--- src/rtl/disc_frame_sequencer.sv ---
// Frame collector and result returner around the 9-input MLP discriminator.
// Streams a frame in, holds it on a_flat, samples y after a settle delay.
module disc_frame_sequencer #(
    parameter int WIDTH         = 32,
    parameter int N_INPUT       = 9,
    parameter int SETTLE_CYCLES = 2,
    parameter int CNT_W         = 16
) (
    input  logic                       clk,
    input  logic                       rst_n,
    input  logic                       in_valid,
    output logic                       in_ready,
    input  logic [WIDTH-1:0]           in_data,
    input  logic                       in_last,
    output logic [N_INPUT*WIDTH-1:0]   a_flat,
    input  logic [WIDTH-1:0]           y_in,
    input  logic [WIDTH-1:0]           threshold,
    output logic                       res_valid,
    input  logic                       res_ready,
    output logic [WIDTH-1:0]           res_score,
    output logic                       res_class,
    output logic                       err_frame,
    output logic [CNT_W-1:0]           frame_cnt
);

    localparam int IDX_W = (N_INPUT > 1) ? $clog2(N_INPUT) : 1;
    localparam logic [IDX_W-1:0] LAST_IDX = IDX_W'(N_INPUT - 1);
    localparam logic [3:0] SETTLE_INIT = 4'(SETTLE_CYCLES - 1);

    typedef enum logic [1:0] {
        FILL   = 2'd0,
        SETTLE = 2'd1,
        HOLD   = 2'd2
    } state_t;

    state_t                    state;
    logic [IDX_W-1:0]          idx;
    logic [3:0]                settle_cnt;
    logic [WIDTH-1:0]          shadow [N_INPUT];
    logic [N_INPUT*WIDTH-1:0]  frame_next;
    logic                      accept;
    logic                      is_final;
    logic                      y_ge_thr;

    assign in_ready = (state == FILL);
    assign accept   = in_valid && in_ready;
    assign is_final = (idx == LAST_IDX);
    assign y_ge_thr = ($signed(y_in) >= $signed(threshold));

    // The closing beat is still in flight, so it bypasses the shadow buffer.
    always_comb begin
        frame_next = '0;
        for (int k = 0; k < N_INPUT; k++) begin
            frame_next[k*WIDTH +: WIDTH] = shadow[k];
        end
        frame_next[(N_INPUT-1)*WIDTH +: WIDTH] = in_data;
    end

    always_ff @(posedge clk or negedge rst_n) begin
        if (!rst_n) begin
            state      <= FILL;
            idx        <= '0;
            settle_cnt <= '0;
            a_flat     <= '0;
            res_valid  <= 1'b0;
            res_score  <= '0;
            res_class  <= 1'b0;
            err_frame  <= 1'b0;
            frame_cnt  <= '0;
            for (int k = 0; k < N_INPUT; k++) begin
                shadow[k] <= '0;
            end
        end else begin
            err_frame <= 1'b0;
            unique case (state)
                FILL: begin
                    if (accept) begin
                        shadow[idx] <= in_data;
                        if (is_final) begin
                            a_flat     <= frame_next;
                            idx        <= '0;
                            settle_cnt <= SETTLE_INIT;
                            state      <= SETTLE;
                            err_frame  <= !in_last;
                        end else if (in_last) begin
                            idx       <= '0;
                            err_frame <= 1'b1;
                        end else begin
                            idx <= idx + 1'b1;
                        end
                    end
                end
                SETTLE: begin
                    if (settle_cnt == 4'd0) begin
                        res_score <= y_in;
                        res_class <= y_ge_thr;
                        res_valid <= 1'b1;
                        state     <= HOLD;
                    end else begin
                        settle_cnt <= settle_cnt - 1'b1;
                    end
                end
                HOLD: begin
                    if (res_ready) begin
                        res_valid <= 1'b0;
                        frame_cnt <= frame_cnt + 1'b1;
                        state     <= FILL;
                    end
                end
                default: begin
                    state <= FILL;
                end
            endcase
        end
    end

endmodule

--- config.mk ---
export PLATFORM = ihp-sg13g2
export DESIGN_NAME = disc_frame_sequencer
export DESIGN_NICKNAME = d
export VERILOG_FILES = /design/src/rtl/disc_frame_sequencer.sv
export SDC_FILE = /design/constraint.sdc
export NUM_CORES = 1
export LEC_CHECK = 0
export ABC_AREA = 1
export BUFFER_PORTS_ARGS = -buffer_cell sg13g2_buf_2
export CORE_UTILIZATION = 59
export DETAILED_ROUTE_END_ITERATION = 12
export PLACE_DENSITY_LB_ADDON = 0.25
export SYNTH_ARGS = -nofsm -noshare
export SYNTH_HDL_FRONTEND = slang
export SYNTH_SLANG_ARGS = --single-unit
--- constraint.sdc ---
create_clock -name clk -period 2.9 [get_ports clk]
set_input_delay 0.58 -clock clk [delete_from_list [all_inputs] [get_ports clk]]
set_output_delay 0.58 -clock clk [all_outputs]
set_load 0.005 [all_outputs]
# After elaboration in Yosys (flattened, before gate mapping)
# Index checks and enable logic that the tools add are counted.
# totals
out_inout_bits	340
input_bits	101
register_bits	637
elab_cells	68
# classes
n_bitwise	1
add_sub_neg	3
n_lt_le_gt_ge	3
reduce_logical	14
muxes	21
n_eq_ne	8
# op_table
cell	n
288-bit bitwise mux	1
32-bit demux with 4-bit select	1
32-bit >= comparator	1
32-bit two-way mux	1
4-bit two-way mux	5
16-bit by 1-bit adder with 16-bit output, second input constant	1
2-bit two-way mux	4
4-bit case mux with 2 select lines	1
4-bit AND reduction	2
1-bit two-way mux	6
2-bit inequality test, second input constant	3
2-bit case mux with 3 select lines	1
2-bit AND reduction	3
3-bit AND reduction	2
5-bit >= comparator, second input constant	1
5-bit by 1-bit less-than comparator with 1-bit output, second input constant	1
4-bit NOT with 5-bit output	1
4-bit by 1-bit adder with 4-bit output, second input constant	1
4-bit == test, second input constant	1
4-bit zero test	1
2-bit by 1-bit inequality test with 1-bit output, second input constant	2
2-bit nonzero test	2
4-bit by 1-bit subtractor with 4-bit output, second input constant	1
2-bit by 1-bit == test with 1-bit output, second input constant	1
other kinds (5)	6

# Longest topological paths before layout
# Gate-level depths: netlist (run 1).
# logic_depth
depth_word	6
mapped_depth	20
ltp_nobuf	20

# Worst setup path before layout (run 1)
# Ideal clock, no wire load.
# synth_timing
kind	in2reg
start	input res_ready
end	register frame_cnt[15]
n_path_buf	0
required_ns	2.778
path_slack_ns	0.945
arrival_ns	1.833
cell_stages	13
setup_ns	0.122
cell_sequence	nand3_1 nor2_2 nand3_1 nor2b_2 nand2_2 nor2b_2 nand3_1 nor2b_2 and2_2 nand2_2 inv_2 nand3_1 xnor2_1
# synth_via
elab_chain_cells	1
# synth_lines
element	line_no	text
start, declared	19	input logic res_ready,
2-bit AND reduction (no line)	-	
end signal, assigned	106	frame_cnt <= frame_cnt + 1'b1;
end, declared	23	output logic [CNT_W-1:0] frame_cnt
# Every way passes these cells.
# A chain may end at the register's enable or synchronous reset.

# Worst setup path in the final report (run 1)
# layout_timing
start	register state[1]
end	register a_flat[264]
# layout_via
elab_chain_cells	3
# layout_lines
element	line_no	text
start, declared	36	state_t state;
start signal, assigned	61	state <= FILL;
start signal, assigned	83	state <= SETTLE;
start signal, assigned	98	state <= HOLD;
2-bit zero test (*)	45, 75	
1-bit logical AND	46	assign accept = in_valid && in_ready;
3-bit AND reduction (no line) (*)	-	
end signal, assigned	80	a_flat <= frame_next;
end, declared	15	output logic [N_INPUT*WIDTH-1:0] a_flat,
# Every way passes the cells marked *; elsewhere a longest branch is shown, timed or not.

==> results of run 1 <==
## metal layers
| metal | up-vias | wire [um] |
|---|---|---|
| Metal5 | - | 25 |
| Metal1 | 8231 | - |
| Metal3 | 329 | 40140 |
| Metal4 | 2 | 2050 |
| Metal2 | 7814 | 45710 |
## power groups by stage
stage	clock network (uW)	logic, uW	registers, uW
final	7240	3790	16700
after global routing	7550	4220	16900
after CTS	7260	3800	16700
after detailed placement	0	3740	16800
after global placement	0	3570	16700
after floorplan	0	1950	16300
## through the flow
stage	power (uW)	setup WS [ns]
global route	28710	0.8542
detailed placement	20510	0.6625
global placement	20270	0.7408
finish	27730	0.9965
CTS	27790	1.025
floorplan	18230	0.9450
## registers in the layout, indices dropped and copies added, names as in the netlist
register,cells
a_flat,288
res_score,32
err_frame,1
res_valid,1
frame_next,256
frame_cnt,16
settle_cnt,4
state,2
res_class,1
idx,4
## path summary, 6_finish.rpt
check / startpoint / to / slack [ns] / cells past startpoint
setup / recovery: state[1] / a_flat[264] / 1.0 / 9
hold reg to reg: frame_cnt[15] / frame_cnt[15] / 0.28 / 1
hold / removal: frame_cnt[15] / frame_cnt[15] / 0.28 / 1
setup reg to reg: state[1] / a_flat[264] / 1.0 / 9
min in group asynchronous: rst_n / frame_next[162] / 0.57 / 2
max in group asynchronous: rst_n / a_flat[88] / 1.59 / 5
## layout make-up
type | count | area (um2)
inverter | 105 | 578.8
sequential | 605 | 29640
timing repair buffer | 720 | 6078
fill | 2725 | 18650
clock buffer | 98 | 4402
multi-input combinational | 1060 | 11530
## worst max-delay path: stages, from the launching register on
cell	delay, ns
dfrbpq_1	0.20
nor2_1	0.13
nand2_1	0.15
inv_1	0.16
nand2_1	0.29
buf_4	0.20
buf_2	0.14
buf_1	0.17
buf_1	0.18
o21ai_1	0.15
## cell usage in the layout, fill, tap and decap left out, types with 8 or more instances in the layout
cell type,Yosys,routed
buf_1,101,264
inv_1,103,103
a21oi_1,16,16
buf_16,0,96
buf_2,0,453
mux2_1,270,270
nor2b_1,8,8
nand3_1,18,18
dfrbpq_1,605,605
nand2_1,350,350
o21ai_1,316,316
a22oi_1,19,19
nor2_1,28,28
## kinds of logic after synthesis
| group | count (synthesis) | share of synthesized area (%) |
|---|---|---|
| DFF | 605 | 69.78 |
| xor gates and xnor gates | 12 | 0.4101 |
| AOI/OAI and AO/OA | 353 | 7.645 |
| buffers and inverters | 206 | 3.088 |
| and+or+nand+nor | 425 | 7.544 |
| muxes | 270 | 11.53 |
## cells in the mapped netlist, drive strengths merged (2+ instances only)
| master | number |
|---|---|
| mux2 | 270 |
| nand2b | 2 |
| a221oi | 2 |
| nor2 | 29 |
| nor2b | 11 |
| dfrbpq | 605 |
| buf | 101 |
| xnor2 | 6 |
| nor4 | 2 |
| nor3 | 5 |
| nand3 | 18 |
| xor2 | 6 |
| nand2 | 352 |
| o21ai | 316 |
| a21oi | 16 |
| a22oi | 19 |
| and3 | 2 |
| inv | 105 |
| and2 | 2 |
==> run metrics, run 1 <==
Yosys warning count 1; hold slack approximately 0.28 ns; Metal4 Use GR 0.1383%; diode count 0; P_leak roughly 1.6 uW; Psw 5526 uW; setup TNS 0 ns; routability cong. 0.6022; top-area cell type share of the netlist area 69.78%; H-Tree Depth 4; Logic pwr share 13.7%; Final Setup Violations 0; Power Density approximately 530 mW/mm2; critical path endpoint category flop; fin crit period 1.904 ns; largest cells by area after synthesis dfrbpq_1, mux2_1, o21ai_1; max-fanout violation count 1; final wirelength approximately 88,000 um; unrepaired setup endpoints after global routing false; sequential share of power 60.2%; Most Crowded Layer GR Metal2; P_int 22,210 uW; Row Count 70; first-pass GRT wire length 131,800 um; clk slew on worst S/H paths about 0.02 ns; Via density 6.328; CTS tree done; final-report hold violation count 0; pin count of the biggest net entering global routing 17; initial antenna violation count 0; Syn Area/Cell 22.70 um2; final non-filler cell total roughly 2.6k; Synth cell types 27; cts repair resizes 0; Core ar. 0.07087 mm2; Rel. slew slack 85.60%; Arr. time, crit path 2.16 ns; num tapcells 0; vias after detailed routing around 16k; clock root cell buf_8; drt first pass iters 5; Cell Area, Placed about 0.048 mm2; DR iter-0 viols between 900 and 1k; clock power share 26.1%; Post-CTS Hold Fix Bufs 0; Nets 2,686; Critical Path RT between 3 and 4 ns; vias in the first global route 17.06k; Sw Share 19.92%; Max Fclk 525.3 MHz; DRC violations left 0; startpoint class of the critical path flop; Overflow after GRT 0; Core Util, Final 73.69%; synthesized instance count ~1.9k; DR WL/cell 33.97 um; HPWL Detailed 67,620 um; Total GRT Usage 12.19%; violated checks max-fanout violations; die area between 0.09 and 0.1 mm2; Crit Path Class flop to flop; final worst-path cycle share 65.64%; final instance area 0.05222 mm2; maxcap violations 0; postcts setup bufs 0; global-route Metal3 utilization 19.86%; post-route ant nets 0; # clock sinks 605; status complete, but fails checks; area grow syn2layout 22.95%; Initial Util approximately three fifths; IO Port Bufs 440; total CTS buffers 93; placed cells about 2.5k; Clock Path Buffers 3; Pins Over Slew Limit 0; worst skew pair latency 0.41 ns; GR Util Metal2 29.73%; Die Span X 303.3 um; Netlist Area Pre-Place 0.04248 mm2; Worst Clk Skew 0.005605 ns; Peak VDD IR 0.01289 V; layout cell share with drive strength beyond 1 a little over a fifth; post-synth top area cell dfrbpq_1; CP max FO 8; Hold Crit Class flop to flop; syn_nets 1,972; #FFs+latches synth 605; Die Y between 300 and 400 um; register area share after synthesis 69.78%; Worst Max-Slew Pin Slew 0.3611 ns; IO Pins 441; Synth Flop Type dfrbpq_1
(Power assumes the default switching activity.)
==> inputs of run 2 (changes only) <==
- CORE_UTILIZATION: 59 -> 50
- clock period: 2.9 -> 1.5 ns (I/O delays scaled with it)
==> run 2 against run 1 <==
The run still ends with max-fanout violations unresolved. Die area increased by 16%. Clock-buffer cell count unchanged. Critical path type unchanged. Cell area increased by 2.7%. Power increased by 94%. Critical endpoint is now frame_cnt[15]. Worst hold slack got worse by 0.13 ns.
==> run metrics, run 2 (synthesis gave the netlist of run 1 again) <==
max-fanout violation count 1 (unchanged); setup TNS 0 ns (unchanged); Final Setup Violations 0 (unchanged); Total GRT Usage 10.73% (was 12.19%); area grow syn2layout 26.25% (was 22.95%); Worst Max-Slew Pin Slew 0.3156 ns (was 0.3611 ns); final instance area 0.05362 mm2 (was 0.05222 mm2); num tapcells 0 (unchanged); diode count 0 (unchanged); Row Count 76 (was 70); Overflow after GRT 0 (unchanged); Post-CTS Hold Fix Bufs 0 (unchanged); commonest non-fill, non-tap cells in the layout dfrbpq_1, buf_2, nand2_1 (unchanged); Max Fclk 680.3 MHz (was 525.3 MHz); Critical Path RT 1.70 ns (was 3.16 ns); final worst-path cycle share 98.00% (was 65.64%); Hold Crit Class primary input to flop (was flop to flop); worst skew pair latency 0.32 ns (was 0.41 ns); maxcap violations 0 (unchanged); DRC violations left 0 (unchanged); Core Util, Final 64.17% (was 73.69%); initial antenna violation count 0 (unchanged); Pins Over Slew Limit 0 (unchanged); DR iter-0 viols 689 (was 917); violated checks max-fanout violations (unchanged); status complete, but fails checks (unchanged); Power Density 1005 mW/mm2 (was 531.1 mW/mm2); critical path endpoint category flop (unchanged); crit path capture frame_cnt[15] (was a_flat[264]); Core ar. 0.08356 mm2 (was 0.07087 mm2); Largest Register a_flat (unchanged); vias in the first global route 17.45k (was 17.06k); vias after detailed routing 16.35k (was 16.38k); # clock sinks 605 (unchanged); cells along the critical path inv_4 > nand3_1 > nor2_2 > nand3_1 > nor2b_2 > nand2_2 > nor2b_2 > nand3_1 > nor2b_2 > and2_2 > nand2_2 > inv_2 > nand3_1 > xnor2_1 (was nor2_1 > nand2_1 > inv_1 > nand2_1 > buf_4 > buf_2 > buf_1 > buf_1 > o21ai_1); H-Tree Depth 4 (unchanged); IO Port Bufs 440 (unchanged); r2r endpoint frame_cnt[15] (was a_flat[264]); Crit Path Class flop to flop (unchanged); routability cong. 0.5954 (was 0.6022); Die Y 326.5 um (was 303.3 um); Cell Area, Placed 0.04899 mm2 (was 0.04782 mm2); Clock Path Buffers 3 (unchanged); Largest register FFs 288 (unchanged); startpoint class of the critical path flop (unchanged); Initial Util 50.83% (was 59.93%); CTS tree done (unchanged); Final Worst Setup Slack 0.03005 ns (was 0.9965 ns); layout cell share with drive strength beyond 1 24.98% (was 21.75%); Nets 2,780 (was 2,686); Reg2Reg Depth 14 (was 9); total CTS buffers 93 (unchanged); HPWL Detailed 69,190 um (was 67,620 um); Die Span X 326.5 um (was 303.3 um); CP startpoint state[0] (was state[1]); post-route ant nets 0 (unchanged); CP max FO 3 (was 8); pre-CTS WS -0.1229 ns (was 0.6625 ns); Peak VDD IR 0.01431 V (was 0.01289 V); flop2flop setup slack 0.03 ns (was 1.0 ns); Critical Path Max Stage Delay 0.19 ns (was 0.29 ns); IO Pins 441 (unchanged); Worst Clk Skew 0.004944 ns (was 0.005605 ns); final-report hold violation count 0 (unchanged); CP max-delay cell dfrbpq_2 (was nand2_1); Rel. slew slack 87.41% (was 85.60%); unrepaired setup endpoints after global routing true (was false); first-pass GRT wire length 133,500 um (was 131,800 um); clk slew on worst S/H paths 0.02 ns (about the same); final wirelength 89,380 um (was 87,920 um); CP most frequent cell nand3_1; most common cell after layout, fill and taps aside dfrbpq_1 (unchanged); Worst R2R Start state[0] (was state[1]); die area 0.1066 mm2 (was 0.09200 mm2); Via density 6.097 (was 6.328); DR WL/cell 33.33 um (was 33.97 um); fin crit period 1.470 ns (was 1.904 ns); hold slack 0.1527 ns (was 0.2805 ns); clock root cell buf_16 (was buf_8); pin count of the biggest net entering global routing 17 (unchanged); drt first pass iters 5 (unchanged); Arr. time, crit path 1.67 ns (was 2.16 ns); P_leak 2.316 uW (was 1.625 uW); filler instances 3,819 (was 2,725)
==> run 2: cell type report <==
type / count / area (um2) / share of cell area [%]
Clock buffer: 98 / 4424 / 8.249
Inverter: 105 / 578.8 / 1.079
Multi-Input combinational cell: 1060 / 11530 / 21.50
Sequential cell: 605 / 29640 / 55.27
Timing Repair Buffer: 814 / 7454 / 13.90
==> run 2: power breakdown <==
| group | internal (uW) | switching (uW) |
|---|---|---|
| Sequential | 29900 | 2280 |
| Combinational | 3950 | 3740 |
| Clock | 9430 | 4590 |
==> run 2: worst min path at each step <==
stage / slack, ns / cells past startpoint / endpoint / startpoint
floorplan: 0.26 / 2 / settle_cnt[3] / settle_cnt[3]
global placement: 0.27 / 2 / settle_cnt[3] / settle_cnt[3]
detailed placement: 0.28 / 2 / frame_next[149] / frame_next[149]
CTS: 0.09 / 2 / state[1] / res_ready
global route: 0.12 / 2 / state[1] / res_ready
finish: 0.15 / 2 / state[1] / res_ready
==> run 2: worst max-delay path: cells and delay by family, from the launching register on <==
| kind | cells | cell delay, ns |
|---|---|---|
| flip-flops | 1 | 0.19 |
| AND/OR/NAND/NOR | 11 | 0.99 |
| XOR/XNOR | 1 | 0.11 |
| buffers and inverters | 2 | 0.07 |
==> run 2: routing by layer <==
layer,GRT usage (%),vias to the layer above,wire length [um]
Metal1,-,8431,-
Metal5,0,-,30
Metal4,0.1236,2,1670
Metal2,25.04,7686,45470
Metal3,18.34,234,42210
==> run 2: metrics by stage <==
| stage | instances | total power [uW] |
|---|---|---|
| 6_report | 2682 | 53890 |
| 2_1_floorplan | 1871 | 35240 |
| 3_5_place_dp | 2569 | 39950 |
| 5_1_grt | 2682 | 55960 |
| 3_3_place_gp | 2563 | 39560 |
| 4_1_cts | 2668 | 54070 |
==> run 2: repair_timing <==
| action | CTS | global route |
|---|---|---|
| gates resized for setup | 2 | 22 |
| pin swaps | 1 | 3 |
| setup buffers | 1 | 14 |
| gates cloned | 0 | 0 |
| setup endpoints to repair | 21 | 86 |
==> inputs of run 3 (changes only) <==
- PLACE_DENSITY: not set -> 0.82
- PLACE_DENSITY_LB_ADDON: 0.25 -> not set
==> run 3 against run 2 <==
The flow still finishes with violations (max-fanout violations). Worst setup slack worse by 0.012 ns. Highest routed layer unchanged. Power is 0.55% higher. Routed wire length up 3.9%.
==> run metrics, run 3 (synthesis gave the netlist of run 1 again) <==
Total GRT Usage 11.09% (was 10.73%); clock root cell buf_16 (unchanged); crit path capture frame_cnt[15] (unchanged); flop2flop setup slack 0.02 ns (was 0.03 ns); pin count of the biggest net entering global routing 17 (unchanged); setup TNS 0 ns (unchanged); final non-filler cell total 2,650 (was 2,682); post-route ant nets 0 (unchanged); Pins Over Slew Limit 0 (unchanged); CP startpoint state[0] (unchanged); Worst Clk Skew 0.01443 ns (was 0.004944 ns); first-pass GRT wire length 138,000 um (was 133,500 um); drt first pass iters 4 (was 5); Crit Path Class flop to flop (unchanged); Power Total 54,190 uW (was 53,890 uW); Row Count 76 (unchanged); IO Pins 441 (unchanged); Nets 2,748 (was 2,780); Power Density 1020 mW/mm2 (was 1005 mW/mm2); DR WL/cell 35.06 um (was 33.33 um); Die Span X 326.5 um (unchanged); layout cell share with drive strength beyond 1 24.26% (was 24.98%); die area 0.1066 mm2 (unchanged); final worst-path cycle share 98.82% (was 98.00%); Clock Path Buffers 3 (unchanged); Worst R2R Start state[0] (unchanged); placed cells 2,542 (was 2,569); Peak VDD IR 0.01051 V (was 0.01431 V); CP delay by family, top simple AND/OR/NAND/NOR gates (unchanged); diode count 0 (unchanged); startpoint class of the critical path flop (unchanged); most common cell after layout, fill and taps aside dfrbpq_1 (unchanged); unrepaired setup endpoints after global routing true (unchanged); CP max-delay cell dfrbpq_2 (unchanged); total CTS buffers 93 (unchanged); H-Tree Depth 4 (unchanged); Largest Register a_flat (unchanged); Largest register FFs 288 (unchanged); IO Port Bufs 440 (unchanged); Metal4 Use GR 0.1236% (unchanged); final instance area 0.05311 mm2 (was 0.05362 mm2); Die Y 326.5 um (unchanged); vias in the first global route 17.51k (was 17.45k); Core Util, Final 63.56% (was 64.17%); Critical Path Max Stage Delay 0.19 ns (about the same); DR iter-0 viols 1,084 (was 689); Reg2Reg Depth 14 (unchanged); commonest non-fill, non-tap cells in the layout dfrbpq_1, buf_2, nand2_1 (unchanged); r2r endpoint frame_cnt[15] (unchanged); Rel. slew slack 85.93% (was 87.41%); routability cong. 0.6236 (was 0.5954); CTS tree done (unchanged); GR Util Metal2 26.71% (was 25.04%); area grow syn2layout 25.04% (was 26.25%); Worst Max-Slew Pin Slew 0.3528 ns (was 0.3156 ns); Hold Crit Class primary input to flop (unchanged); critical path endpoint category flop (unchanged); Most Crowded Layer GR Metal2 (unchanged); Max Fclk 674.6 MHz (was 680.3 MHz); DRC violations left 0 (unchanged); Critical Path RT 1.69 ns (was 1.70 ns); final-report hold violation count 0 (unchanged); P_leak 2.382 uW (was 2.316 uW); global-route Metal3 utilization 18.31% (was 18.34%); worst skew pair latency 0.32 ns (about the same); cells along the critical path inv_4 > nand3_1 > nor2_2 > nand3_1 > nor2b_2 > nand2_2 > nor2b_2 > nand3_1 > nor2b_2 > and2_2 > nand2_2 > inv_2 > nand3_1 > xnor2_1 (unchanged); status complete, but fails checks (unchanged); CP most frequent cell nand3_1 (unchanged); initial antenna violation count 0 (unchanged); num tapcells 0 (unchanged); HPWL Detailed 70,660 um (was 69,190 um); Via density 6.395 (was 6.097); Arr. time, crit path 1.67 ns (about the same); # clock sinks 605 (unchanged); max-fanout violation count 1 (unchanged); vias after detailed routing 16.95k (was 16.35k); fin crit period 1.482 ns (was 1.470 ns); maxcap violations 0 (unchanged); Post-CTS Hold Fix Bufs 0 (unchanged); Initial Util 50.83% (unchanged); clk slew on worst S/H paths 0.02 ns (about the same); CP max FO 2 (was 3); Crit. path cell count 14 (unchanged); Final Setup Violations 0 (unchanged); Overflow after GRT 0 (unchanged); Cell Area, Placed 0.04858 mm2 (was 0.04899 mm2); violated checks max-fanout violations (unchanged); Critical path buffers and inverters 2 (unchanged); Core ar. 0.08356 mm2 (unchanged); final wirelength 92,900 um (was 89,380 um)
run 3: cell types whose count changed in the layout (fill, tap and decap cells not counted):
cell and change:
inv_2 +1, buf_2 -9, buf_16 -2, nand2_2 +1, buf_8 -7, buf_1 -3, buf_4 -11, nand2_1 -1
inv_1 -1
run 3: area by class of cell:
| class | count | area (um2) |
|---|---|---|
| Fill cell | 3635 | 30450 |
| Sequential cell | 605 | 29640 |
| Multi-Input combinational cell | 1060 | 11530 |
| Timing Repair Buffer | 782 | 6935 |
| Clock buffer | 98 | 4424 |
| Inverter | 105 | 580.6 |
run 3: worst reg2reg max path: stages, from the launching register on:
cell and delay (ns):
dfrbpq_2 0.19, inv_4 0.03, nand3_1 0.11, nor2_2 0.10, nand3_1 0.11, nor2b_2 0.08, nand2_2 0.07, nor2b_2 0.06
nand3_1 0.10, nor2b_2 0.07, and2_2 0.12, nand2_2 0.06, inv_2 0.04, nand3_1 0.11, xnor2_1 0.12
run 3: worst min-delay path by stage:
stage / endpoint / start / depth (start not counted) / slack (ns)
5_1_grt: frame_next[155] / in_data[27] / 3 / 0.12
4_1_cts: frame_next[150] / in_data[22] / 3 / 0.1
3_3_place_gp: settle_cnt[3] / settle_cnt[3] / 2 / 0.28
3_5_place_dp: frame_cnt[15] / frame_cnt[15] / 1 / 0.28
2_1_floorplan: settle_cnt[3] / settle_cnt[3] / 2 / 0.26
6_report: state[1] / res_ready / 2 / 0.16
run 3: metal layers:
layer	wire, um	part of all wire (%)
Metal5	8	0.0086
Metal4	2156	2.3
Metal3	43390	47
Metal2	47340	51
run 3: per-stage QoR:
step                      hold WS, ns  worst slack, ns
after floorplan                0.2622          -0.1713
after global placement         0.2756          -0.1213
after detailed placement       0.2794          -0.1454
after CTS                     0.09883         0.001259
after global routing           0.1241         -0.09143
final                          0.1588          0.01767
run 3: repair_timing:
action                     4_1_cts  5_1_grt
gates resized for setup          4        5
pin swaps                        0        4
setup endpoints to repair      104       77
setup buffers                    3        8
run 3: power breakdown:
group	switching [uW]	total, uW	internal, uW
logic	3890	7710	3820
registers	2470	32400	29900
clock network	4660	14100	9430
